**config.mk**
```make
export PLATFORM = asap7
export DESIGN_NAME = requant_writeback
export DESIGN_NICKNAME = d
export VERILOG_FILES = /design/src/rtl/requant_writeback.sv
export SDC_FILE = /design/constraint.sdc
export NUM_CORES = 2
export LEC_CHECK = 0
export ABC_AREA = 1
export BUFFER_PORTS_ARGS = -buffer_cell BUFx4_ASAP7_75t_R
export CAP_MARGIN = 20
export CORE_ASPECT_RATIO = 0.9
export CORE_UTILIZATION = 58
export CORNER = BC
export CTS_CLUSTER_SIZE = 25
export DETAILED_ROUTE_END_ITERATION = 10
export PLACE_DENSITY = 0.8
export SYNTH_ARGS = -nofsm -noshare
export SYNTH_HDL_FRONTEND = slang
export SYNTH_SLANG_ARGS = --single-unit
```
**constraint.sdc**
```tcl
# times in ps, capacitances in fF
create_clock -name clk -period 1090 [get_ports clk]
set_input_delay 163.5 -clock clk [delete_from_list [all_inputs] [get_ports clk]]
set_output_delay 163.5 -clock clk [all_outputs]
set_load 1 [all_outputs]
```
**src/rtl/requant_writeback.sv**
```systemverilog
`default_nettype none
// ============================================================================
//  Module   : requant_writeback
//  Purpose  : Takes signed dot-product results (one per output row), adds a
//             per-row bias, scales with round-half-up right shift, applies
//             optional ReLU and signed saturation, then writes the quantized
//             word to output memory. Results are buffered in a small FIFO and
//             rows are counted per layer; layer_done pulses once the last row
//             write has been accepted.
//  Ports    : clk/rst            - clock, asynchronous active-high reset
//             layer_start + cfg  - begin layer, latch num_rows/base/scale/
//                                  shift/relu_en, flush in-flight work
//             in_valid/in_data   - incoming 2*DATA_WIDTH signed result
//             bias_rd_*          - bias memory read (data one cycle later)
//             out_wr_*           - output write, held until out_wr_ready
//             busy/layer_done    - layer active / end-of-layer pulse
//             overflow_err       - sticky: result dropped
//  Revision : 1.0 - initial release
// ============================================================================
module requant_writeback #(
    parameter int ADDR_WIDTH  = 10,
    parameter int DATA_WIDTH  = 16,
    parameter int OUT_WIDTH   = 16,
    parameter int SCALE_WIDTH = 16,
    parameter int FIFO_DEPTH  = 4
) (
    input  logic                    clk,
    input  logic                    rst,
    input  logic                    layer_start,
    input  logic [ADDR_WIDTH-1:0]   num_rows,
    input  logic [ADDR_WIDTH-1:0]   out_base_addr,
    input  logic [SCALE_WIDTH-1:0]  scale,
    input  logic [4:0]              shift,
    input  logic                    relu_en,
    input  logic                    in_valid,
    input  logic [2*DATA_WIDTH-1:0] in_data,
    output logic                    bias_rd_en,
    output logic [ADDR_WIDTH-1:0]   bias_rd_addr,
    input  logic [DATA_WIDTH-1:0]   bias_rd_data,
    output logic                    out_wr_en,
    output logic [ADDR_WIDTH-1:0]   out_wr_addr,
    output logic [OUT_WIDTH-1:0]    out_wr_data,
    input  logic                    out_wr_ready,
    output logic                    busy,
    output logic                    layer_done,
    output logic                    overflow_err
);

    localparam int IN_W   = 2*DATA_WIDTH;
    localparam int SUM_W  = IN_W + 1;
    localparam int PROD_W = SUM_W + SCALE_WIDTH + 1;
    localparam int PTR_W  = $clog2(FIFO_DEPTH);
    localparam int CNT_W  = PTR_W + 1;

    localparam logic signed [PROD_W-1:0] c_out_max =
        {{(PROD_W-OUT_WIDTH+1){1'b0}}, {(OUT_WIDTH-1){1'b1}}};
    localparam logic signed [PROD_W-1:0] c_out_min =
        {{(PROD_W-OUT_WIDTH+1){1'b1}}, {(OUT_WIDTH-1){1'b0}}};
    localparam logic [OUT_WIDTH-1:0] c_sat_max = {1'b0, {(OUT_WIDTH-1){1'b1}}};
    localparam logic [OUT_WIDTH-1:0] c_sat_min = {1'b1, {(OUT_WIDTH-1){1'b0}}};
    localparam logic [PROD_W-1:0]    c_one     = PROD_W'(1);

    typedef enum logic [1:0] {
        ST_IDLE    = 2'd0,
        ST_BIAS_RD = 2'd1,
        ST_SCALE   = 2'd2,
        ST_WRITE   = 2'd3
    } state_t;

    state_t                  r_state_q,    w_state_d;
    logic                    r_active_q,   w_active_d;
    logic [ADDR_WIDTH-1:0]   r_num_rows_q, w_num_rows_d;
    logic [ADDR_WIDTH-1:0]   r_base_q,     w_base_d;
    logic [SCALE_WIDTH-1:0]  r_scale_q,    w_scale_d;
    logic [4:0]              r_shift_q,    w_shift_d;
    logic                    r_relu_q,     w_relu_d;
    logic [ADDR_WIDTH-1:0]   r_row_q,      w_row_d;
    logic [IN_W-1:0]         r_work_q,     w_work_d;
    logic [OUT_WIDTH-1:0]    r_out_data_q, w_out_data_d;
    logic                    r_done_q,     w_done_d;
    logic                    r_ovf_q,      w_ovf_d;
    logic [PTR_W-1:0]        r_wr_ptr_q,   w_wr_ptr_d;
    logic [PTR_W-1:0]        r_rd_ptr_q,   w_rd_ptr_d;
    logic [CNT_W-1:0]        r_count_q,    w_count_d;
    logic [IN_W-1:0]         r_fifo_q [FIFO_DEPTH];

    logic                    w_push;
    logic                    w_pop;
    logic                    w_full;
    logic                    w_empty;

    // Datapath: widths are chosen so no intermediate can wrap
    logic signed [SUM_W-1:0]  w_sum;
    logic signed [PROD_W-1:0] w_prod;
    logic        [PROD_W-1:0] w_rnd;
    logic signed [PROD_W-1:0] w_round;
    logic signed [PROD_W-1:0] w_shifted;
    logic signed [PROD_W-1:0] w_relu;
    logic [OUT_WIDTH-1:0]     w_sat;

    always_comb begin
        w_sum = {r_work_q[IN_W-1], r_work_q}
              + {{(SUM_W-DATA_WIDTH){bias_rd_data[DATA_WIDTH-1]}}, bias_rd_data};
        w_prod = {{(PROD_W-SUM_W){w_sum[SUM_W-1]}}, w_sum}
               * {{(PROD_W-SCALE_WIDTH){1'b0}}, r_scale_q};
        w_rnd = '0;
        if (r_shift_q != 5'd0) begin
            w_rnd = c_one << (r_shift_q - 5'd1);
        end
        w_round   = w_prod + w_rnd;
        w_shifted = w_round >>> r_shift_q;
        w_relu    = (r_relu_q && w_shifted[PROD_W-1]) ? '0 : w_shifted;
        if (w_relu > c_out_max) begin
            w_sat = c_sat_max;
        end else if (w_relu < c_out_min) begin
            w_sat = c_sat_min;
        end else begin
            w_sat = w_relu[OUT_WIDTH-1:0];
        end
    end

    assign w_full  = (r_count_q == CNT_W'(FIFO_DEPTH));
    assign w_empty = (r_count_q == '0);

    always_comb begin
        w_state_d    = r_state_q;
        w_active_d   = r_active_q;
        w_num_rows_d = r_num_rows_q;
        w_base_d     = r_base_q;
        w_scale_d    = r_scale_q;
        w_shift_d    = r_shift_q;
        w_relu_d     = r_relu_q;
        w_row_d      = r_row_q;
        w_work_d     = r_work_q;
        w_out_data_d = r_out_data_q;
        w_done_d     = 1'b0;
        w_ovf_d      = r_ovf_q;
        w_wr_ptr_d   = r_wr_ptr_q;
        w_rd_ptr_d   = r_rd_ptr_q;
        w_count_d    = r_count_q;
        w_push       = 1'b0;
        w_pop        = 1'b0;

        if (layer_start) begin
            // Flush everything; a zero-row layer completes immediately.
            w_state_d    = ST_IDLE;
            w_num_rows_d = num_rows;
            w_base_d     = out_base_addr;
            w_scale_d    = scale;
            w_shift_d    = shift;
            w_relu_d     = relu_en;
            w_active_d   = (num_rows != '0);
            w_done_d     = (num_rows == '0);
            w_row_d      = '0;
            w_ovf_d      = 1'b0;
            w_wr_ptr_d   = '0;
            w_rd_ptr_d   = '0;
            w_count_d    = '0;
        end else begin
            case (r_state_q)
                ST_IDLE: begin
                    if (r_active_q && !w_empty) begin
                        w_pop     = 1'b1;
                        w_work_d  = r_fifo_q[r_rd_ptr_q];
                        w_state_d = ST_BIAS_RD;
                    end
                end
                ST_BIAS_RD: w_state_d = ST_SCALE;
                ST_SCALE: begin
                    w_out_data_d = w_sat;
                    w_state_d    = ST_WRITE;
                end
                ST_WRITE: begin
                    if (out_wr_ready) begin
                        w_state_d = ST_IDLE;
                        if (r_row_q == r_num_rows_q - 1'b1) begin
                            w_row_d    = '0;
                            w_active_d = 1'b0;
                            w_done_d   = 1'b1;
                        end else begin
                            w_row_d = r_row_q + 1'b1;
                        end
                    end
                end
                default: w_state_d = ST_IDLE;
            endcase

            // A full FIFO still accepts when the head leaves this cycle.
            if (in_valid) begin
                if (!r_active_q || (w_full && !w_pop)) begin
                    w_ovf_d = 1'b1;
                end else begin
                    w_push = 1'b1;
                end
            end

            if (w_push) begin
                w_wr_ptr_d = r_wr_ptr_q + 1'b1;
            end
            if (w_pop) begin
                w_rd_ptr_d = r_rd_ptr_q + 1'b1;
            end
            w_count_d = r_count_q + CNT_W'(w_push) - CNT_W'(w_pop);
        end
    end

    always_ff @(posedge clk or posedge rst) begin
        if (rst) begin
            r_state_q    <= ST_IDLE;
            r_active_q   <= 1'b0;
            r_num_rows_q <= '0;
            r_base_q     <= '0;
            r_scale_q    <= '0;
            r_shift_q    <= '0;
            r_relu_q     <= 1'b0;
            r_row_q      <= '0;
            r_work_q     <= '0;
            r_out_data_q <= '0;
            r_done_q     <= 1'b0;
            r_ovf_q      <= 1'b0;
            r_wr_ptr_q   <= '0;
            r_rd_ptr_q   <= '0;
            r_count_q    <= '0;
            for (int i = 0; i < FIFO_DEPTH; i++) begin
                r_fifo_q[i] <= '0;
            end
        end else begin
            r_state_q    <= w_state_d;
            r_active_q   <= w_active_d;
            r_num_rows_q <= w_num_rows_d;
            r_base_q     <= w_base_d;
            r_scale_q    <= w_scale_d;
            r_shift_q    <= w_shift_d;
            r_relu_q     <= w_relu_d;
            r_row_q      <= w_row_d;
            r_work_q     <= w_work_d;
            r_out_data_q <= w_out_data_d;
            r_done_q     <= w_done_d;
            r_ovf_q      <= w_ovf_d;
            r_wr_ptr_q   <= w_wr_ptr_d;
            r_rd_ptr_q   <= w_rd_ptr_d;
            r_count_q    <= w_count_d;
            if (w_push) begin
                r_fifo_q[r_wr_ptr_q] <= in_data;
            end
        end
    end

    // Strobes decode straight from state so reset removes them at once.
    assign bias_rd_en   = (r_state_q == ST_BIAS_RD);
    assign bias_rd_addr = r_row_q;
    assign out_wr_en    = (r_state_q == ST_WRITE);
    assign out_wr_addr  = r_base_q + r_row_q;
    assign out_wr_data  = r_out_data_q;
    assign busy         = r_active_q;
    assign layer_done   = r_done_q;
    assign overflow_err = r_ovf_q;

endmodule
`default_nettype wire

```
# Word level (Yosys, flattened, before mapping)
# Index checks and enable logic that the tools add are counted.
[word_totals]
latch_bits = 0
output_inout_bits = 41
elab_cells = 114
ramBits = 0
input_bits = 95
ff_bits = 240
romBits = 0
mem_count = 0
[classes]
div = 0
mux = 41
mul = 1
n_reduce_logical = 26
magnitude_cmp = 5
n_bitwise = 3
n_eq_ne = 7
n_addsub = 10
shifts = 2
[ops]
columns = ["operator", "count"]
rows = [
  ["128-bit bitwise mux", 1],
  ["50-bit two-way mux", 2],
  ["32-bit two-way mux", 3],
  ["32-bit binary-select mux with 2-bit select", 1],
  ["32-bit demux with 2-bit select", 1],
  ["50-bit adder", 1],
  ["50-bit by 16-bit greater-than comparator with 1-bit output, second input constant", 1],
  ["50-bit by 16-bit less-than comparator with 1-bit output, second input constant", 1],
  ["33-bit by 17-bit multiplier with 50-bit output", 1],
  ["1-bit by 5-bit left shift with 50-bit output, first input constant", 1],
  ["50-bit by 5-bit >>> shifter with 50-bit output", 1],
  ["10-bit two-way mux", 4],
  ["32-bit by 16-bit adder with 33-bit output", 1],
  ["16-bit two-way mux", 2],
  ["1-bit two-way mux", 18],
  ["2-bit two-way mux", 7],
  ["2-bit nonzero test", 7],
  ["10-bit by 1-bit adder with 10-bit output, second input constant", 1],
  ["10-bit adder", 1],
  ["10-bit == test", 1],
  ["10-bit zero test", 1],
  ["10-bit nonzero test", 1],
  ["10-bit by 1-bit subtractor with 10-bit output, second input constant", 1],
  ["2-bit case mux with 4 select lines", 1],
  ["other kinds (22)", 35],
]

# Logic depth before layout (Yosys ltp)
[logic_depth]
ltp_word = 15
depth_mapped = 57
ltp_nobuf = 55

# Worst setup path before layout
# No wires, ideal clock.
[synth_path]
path_type = "in2reg"
startpoint = "in bias_rd_data[4]"
endpoint = "reg r_out_data_q[0] (netlist: out_wr_data[0])"
required_time_ps = 1074.9
stages = 54
path_slack_ps = -105.6
setup_time_ps = 15.1
t_arrival_ps = 1180.5
path_buffers = 3
cell_sequence = "XOR2x2 -> INVx1 -> AND3x1 -> AO21x1 -> AO21x1 -> OA21x2 -> AO221x1 -> AO21x1 -> AO21x1 -> OA21x2 -> AND3x1 -> NOR2x1 -> INVx1 -> NAND3x1 -> OAI21x1 -> FAx1 -> BUFx3 -> INVx1 -> [... 18 more ...] -> AOI21x1 -> XOR2x2 -> NAND2x2 -> INVx2 -> OAI21x1 -> AOI21x1 -> OAI21x1 -> AOI21x1 -> INVx1 -> NAND2x1 -> NAND2x1 -> NOR2x1 -> NAND2x1 -> NOR3x1 -> AOI21x1 -> NAND2x2 -> BUFx12f -> AOI21x1"
[synth_between]
elab_chain_len = 9
word_cells_on_any_way = 10
cone_classes = "add/sub: 2; mul: 1; order compare: 2; shift: 1; mux: 3; reduce/logical: 1"
[synth_lines]
columns = ["element", "line_no", "source"]
rows = [
  ["from (decl)", "39", "input logic [DATA_WIDTH-1:0] bias_rd_data,"],
  ["32-bit by 16-bit adder with 33-bit output (*)", "103", "+ {{(SUM_W-DATA_WIDTH){bias_rd_data[DATA_WIDTH-1]}}, bias_rd_data};"],
  ["33-bit by 17-bit multiplier with 50-bit output (*)", "105", "* {{(PROD_W-SCALE_WIDTH){1'b0}}, r_scale_q};"],
  ["50-bit adder (*)", "110", "w_round = w_prod + w_rnd;"],
  ["50-bit by 5-bit >>> shifter with 50-bit output (*)", "111", "w_shifted = w_round >>> r_shift_q;"],
  ["1-bit logical AND", "112", "w_relu = (r_relu_q && w_shifted[PROD_W-1]) ? '0 : w_shifted;"],
  ["50-bit two-way mux (*)", "112", ""],
  ["50-bit by 16-bit less-than comparator with 1-bit output", "115", "end else if (w_relu < c_out_min) begin"],
  ["16-bit two-way mux", "115", ""],
  ["16-bit two-way mux (*)", "113", "if (w_relu > c_out_max) begin"],
  ["to (signal assigned)", "237", "r_out_data_q <= w_out_data_d;"],
  ["to (decl)", "79", "logic [OUT_WIDTH-1:0] r_out_data_q, w_out_data_d;"],
]
# Every way passes the cells marked *; elsewhere a longest branch is shown, timed or not.
# A chain may end at the register's enable or synchronous reset.

# Worst setup path in the final report
[layout_path]
startpoint = "in bias_rd_data[2]"
endpoint = "reg r_out_data_q[3] (netlist: out_wr_data[3])"
# Same word-level chain as after synthesis.

==> implementation parameters <==
Parameter                              Value

Timing
  Achievable Freq ... 0.855 GHz
  Final setup violating endpoints ... 15
  Worst-case clock skew ... 6.59 ps
  Period utilization ... 107%
  PnR worst setup slack ... -80.0 ps
  Slew Limit Headroom ... 23.2%
  Final Hold Fails ... 0
  Max-slew violation total from the final report ... 0
  Fin crit period ... 1170 ps
  Worst hold-check slack ... 42.8 ps
  Actual transition at the worst max-transition pin ... 246 ps
  RSZ-0062 raised after global routing ... true

Critical path
  Max stage delay on crit path ... 53 ps
  Worst path required time ... 1139 ps
  Sum of buffers and inverters on the critical path ... 12
  Critical path class ... primary input to flop
  Slowest cell on crit path ... FAx1_ASAP7_75t_R
  Kind of end point of the critical path ... flop
  Family of cells with the greatest summed delay on the critical path ... compound AO/OA/AOI/OAI gates
  Worst path arrival time ... 1219 ps
  Cell seen most often among critical-path stages ... AO21x1_ASAP7_75t_R
  Biggest fanout along the worst timing path ... 12
  Startpoint class of the critical path ... primary input

Placement
  Detail Placement HPWL ... 10.2 mm
  Number of port buffers ... 135
  Final Wtd Congestion ... 0.614
  Cell area reported after detailed placement ... 630 µm²
  Worst setup timing slack at the placement stage ... -156 ps

Finish
  Count of inserted antenna diode cells ... 0
  Final standard cell utilization of the core ... 66.3%
  Number of fill cells in the layout ... 4855
  Synth-to-layout area growth ... 13.4%
  Total non-filler cell area in the finished layout ... 640 µm²
  Final nets ... 6374
  Proportion of layout cells with a drive suffix above 1 ... 29.5%

Detailed routing
  Wire length reported by the detailed router ... 12.2 mm
  Detail-routed via count per cell ... 7.02
  Total M3 wirelength after detailed routing ... 6.40 mm
  Routed WL per cell ... 2.01 µm
  Via count of the routed design ... 42500
  Number of search-and-repair iterations in the first detailed-routing pass ... 4
  DRC Markers ... 0
  Detailed router's first-iteration violation count ... 999
  M4 routed wirelength ... 1.71 mm
  Post-DRT Antenna Nets ... 0
  M2 layer wirelength in the final routing ... 3.90 mm

Clock tree
  Clock insertion delay at the later pin of the skew report ... 66 ps
  CTS HTree Levels ... 1
  TritonCTS sink count ... 240
  Clock tree from TritonCTS ... done
  Maximum buffer depth of the clock tree ... 3
  Master cell of the clock root buffer ... BUFx8_ASAP7_75t_R
  Number of buffers inserted for hold repair after clock tree synthesis ... 0
  Inserted Clock Buffers ... 14
  CTS clk-pin slew, worst paths ... 14 ps

Hold path
  Path type of the worst min-delay path ... flop to flop

Synthesis
  Share of flip-flops with an asynchronous set or reset after synthesis ... 100%
  Ys flop type ... DFFASRHQNx1_ASAP7_75t_R
  Post-Synthesis Cells ... 5017
  Count of unique library cells instantiated by Yosys ... 50
  Synth Area per Inst ... 0.113 µm²
  Count of warnings emitted by yosys ... 1
  Part of the Yosys area used for sequential elements ... 16.1%
  Seq cells post-synth ... 240
  Summed instance area of the synthesized netlist ... 565 µm²

Floorplanning
  Die Outline Area ... 1100 µm²
  Area of the core ... 966 µm²
  Site row count ... 109
  Io pins ... 136
  Die H ... 31.6 µm
  Starting density of the core ... 58.4%
  Die boundary width ... 34.9 µm

Flow run
  Max-Cap Viols ... 0

GRT
  Wire length of the first global-routing pass ... 20.0 mm
  Via count of the first global-routing pass ... 40200
  Pin count of the biggest net entering global routing ... 102
  Combined global-route utilization of all metal layers ... 13.6%
  Grt total ovfl ... 0

Status
  Violations in the final reports ... negative setup slack
  Outcome ... finished, violations left
==> final timing paths <==
kind,startpoint,endpoint,slack [ps],depth (start not counted)
max in group asynchronous,rst,r_scale_q[13],756,4
worst min register to register,busy,busy,43,1
min in group asynchronous,rst,r_wr_ptr_q[0],114,2
worst max-delay path,bias_rd_data[2],out_wr_data[3],-80,55
worst min-delay path,busy,busy,43,1
worst max register to register,r_work_q[2],out_wr_data[3],-20,55
==> state kept, by name (all words and copies together), names as in the netlist, 3 cells and up <==
signal / cells
r_shift_q: 5
r_num_rows_q: 10
r_base_q: 10
r_scale_q: 16
r_count_q: 3
r_work_q: 32
out_wr_data: 16
r_fifo_q: 128
bias_rd_addr: 10
==> routing by layer <==
| metal | global-route usage (%) | part of all wire, % |
|---|---|---|
| M2 | 32.4 | 32 |
| M3 | 29.4 | 53 |
| M4 | 2.92 | 14 |
| M5 | 1.20 | 1.5 |
| M6 | 0 | 0 |
| M7 | 0 | 0.025 |
==> cells in the mapped netlist (16+ instances only) <==
library cell             number  share of area [%]
OAI21x1_ASAP7_75t_R         196                4.0
NOR3x1_ASAP7_75t_R           16               0.45
DFFASRHQNx1_ASAP7_75t_R     240                 16
BUFx2_ASAP7_75t_R           205                2.6
NOR2x1_ASAP7_75t_R          461                7.1
AOI21x1_ASAP7_75t_R         294                6.1
NAND2x1_ASAP7_75t_R         543                8.4
NAND3x1_ASAP7_75t_R          33               0.94
XNOR2x2_ASAP7_75t_R          65                1.8
FAx1_ASAP7_75t_R            502                 18
AO21x1_ASAP7_75t_R          350                5.4
AND3x1_ASAP7_75t_R           49               0.76
OA21x2_ASAP7_75t_R          150                2.7
AND2x2_ASAP7_75t_R          438                6.8
INVx1_ASAP7_75t_R          1062                8.2
AO32x1_ASAP7_75t_R           43               0.89
XOR2x2_ASAP7_75t_R          194                5.5
==> logic make-up after synthesis <==
group	Yosys count	synth area share, %
xor+xnor	265	7.54
compound gates	1073	20.2
flops	240	16.1
other cells	1	0.00775
simple gates	1611	25.9
fa+ha+maj	512	18.4
buf+inv	1315	11.9
==> layout by cell type (no fill, tap or decap), types with 20 or more instances in the layout <==
cell / n
AND2x2_ASAP7_75t_R: 434
OAI21x1_ASAP7_75t_R: 196
AO21x1_ASAP7_75t_R: 347
AOI21x1_ASAP7_75t_R: 294
XNOR2x2_ASAP7_75t_R: 65
OA21x2_ASAP7_75t_R: 150
BUFx4_ASAP7_75t_R: 134
NOR2x1_ASAP7_75t_R: 460
BUFx6f_ASAP7_75t_R: 40
AND3x1_ASAP7_75t_R: 48
NAND3x1_ASAP7_75t_R: 32
BUFx3_ASAP7_75t_R: 568
DFFASRHQNx1_ASAP7_75t_R: 240
AO32x1_ASAP7_75t_R: 43
FAx1_ASAP7_75t_R: 502
INVx1_ASAP7_75t_R: 1048
TIEHIx1_ASAP7_75t_R: 240
INVx2_ASAP7_75t_R: 20
XOR2x2_ASAP7_75t_R: 194
NAND2x1_ASAP7_75t_R: 536
==> final cells by class <==
| cell class | instances | area (µm²) | area share [%] |
|---|---|---|---|
| Clock buffer | 17 | 4.78 | 0.747 |
| Tie cell | 240 | 10.5 | 1.64 |
| Timing Repair Buffer | 745 | 69.9 | 10.9 |
| Tap cell | 273 | 7.96 | 1.24 |
| Sequential cell | 240 | 91.0 | 14.2 |
| Clock inverter | 6 | 0.714 | 0.112 |
| Multi-Input combinational cell | 3463 | 408 | 63.7 |
| Inverter | 1073 | 47.5 | 7.41 |
==> stage by stage <==
step | setup TNS, ps | instances
floorplan | -1146 | 5256
global placement | -2167 | 5989
detailed placement | -2322 | 5990
CTS | -799 | 6043
global route | -1650 | 6057
finish | -1157 | 6057
==> what timing repair did <==
action | in CTS | in global routing
pin swaps | 101 | 89
setup buffers | 27 | 14
cloned | 3 | 0
gates resized for setup | 17 | 5
endpoints found under the setup margin | 15 | 15
Power is left out: the tool's default activity adds up to more than one toggle a clock period on the data nets, which glitch-free logic cannot reach.
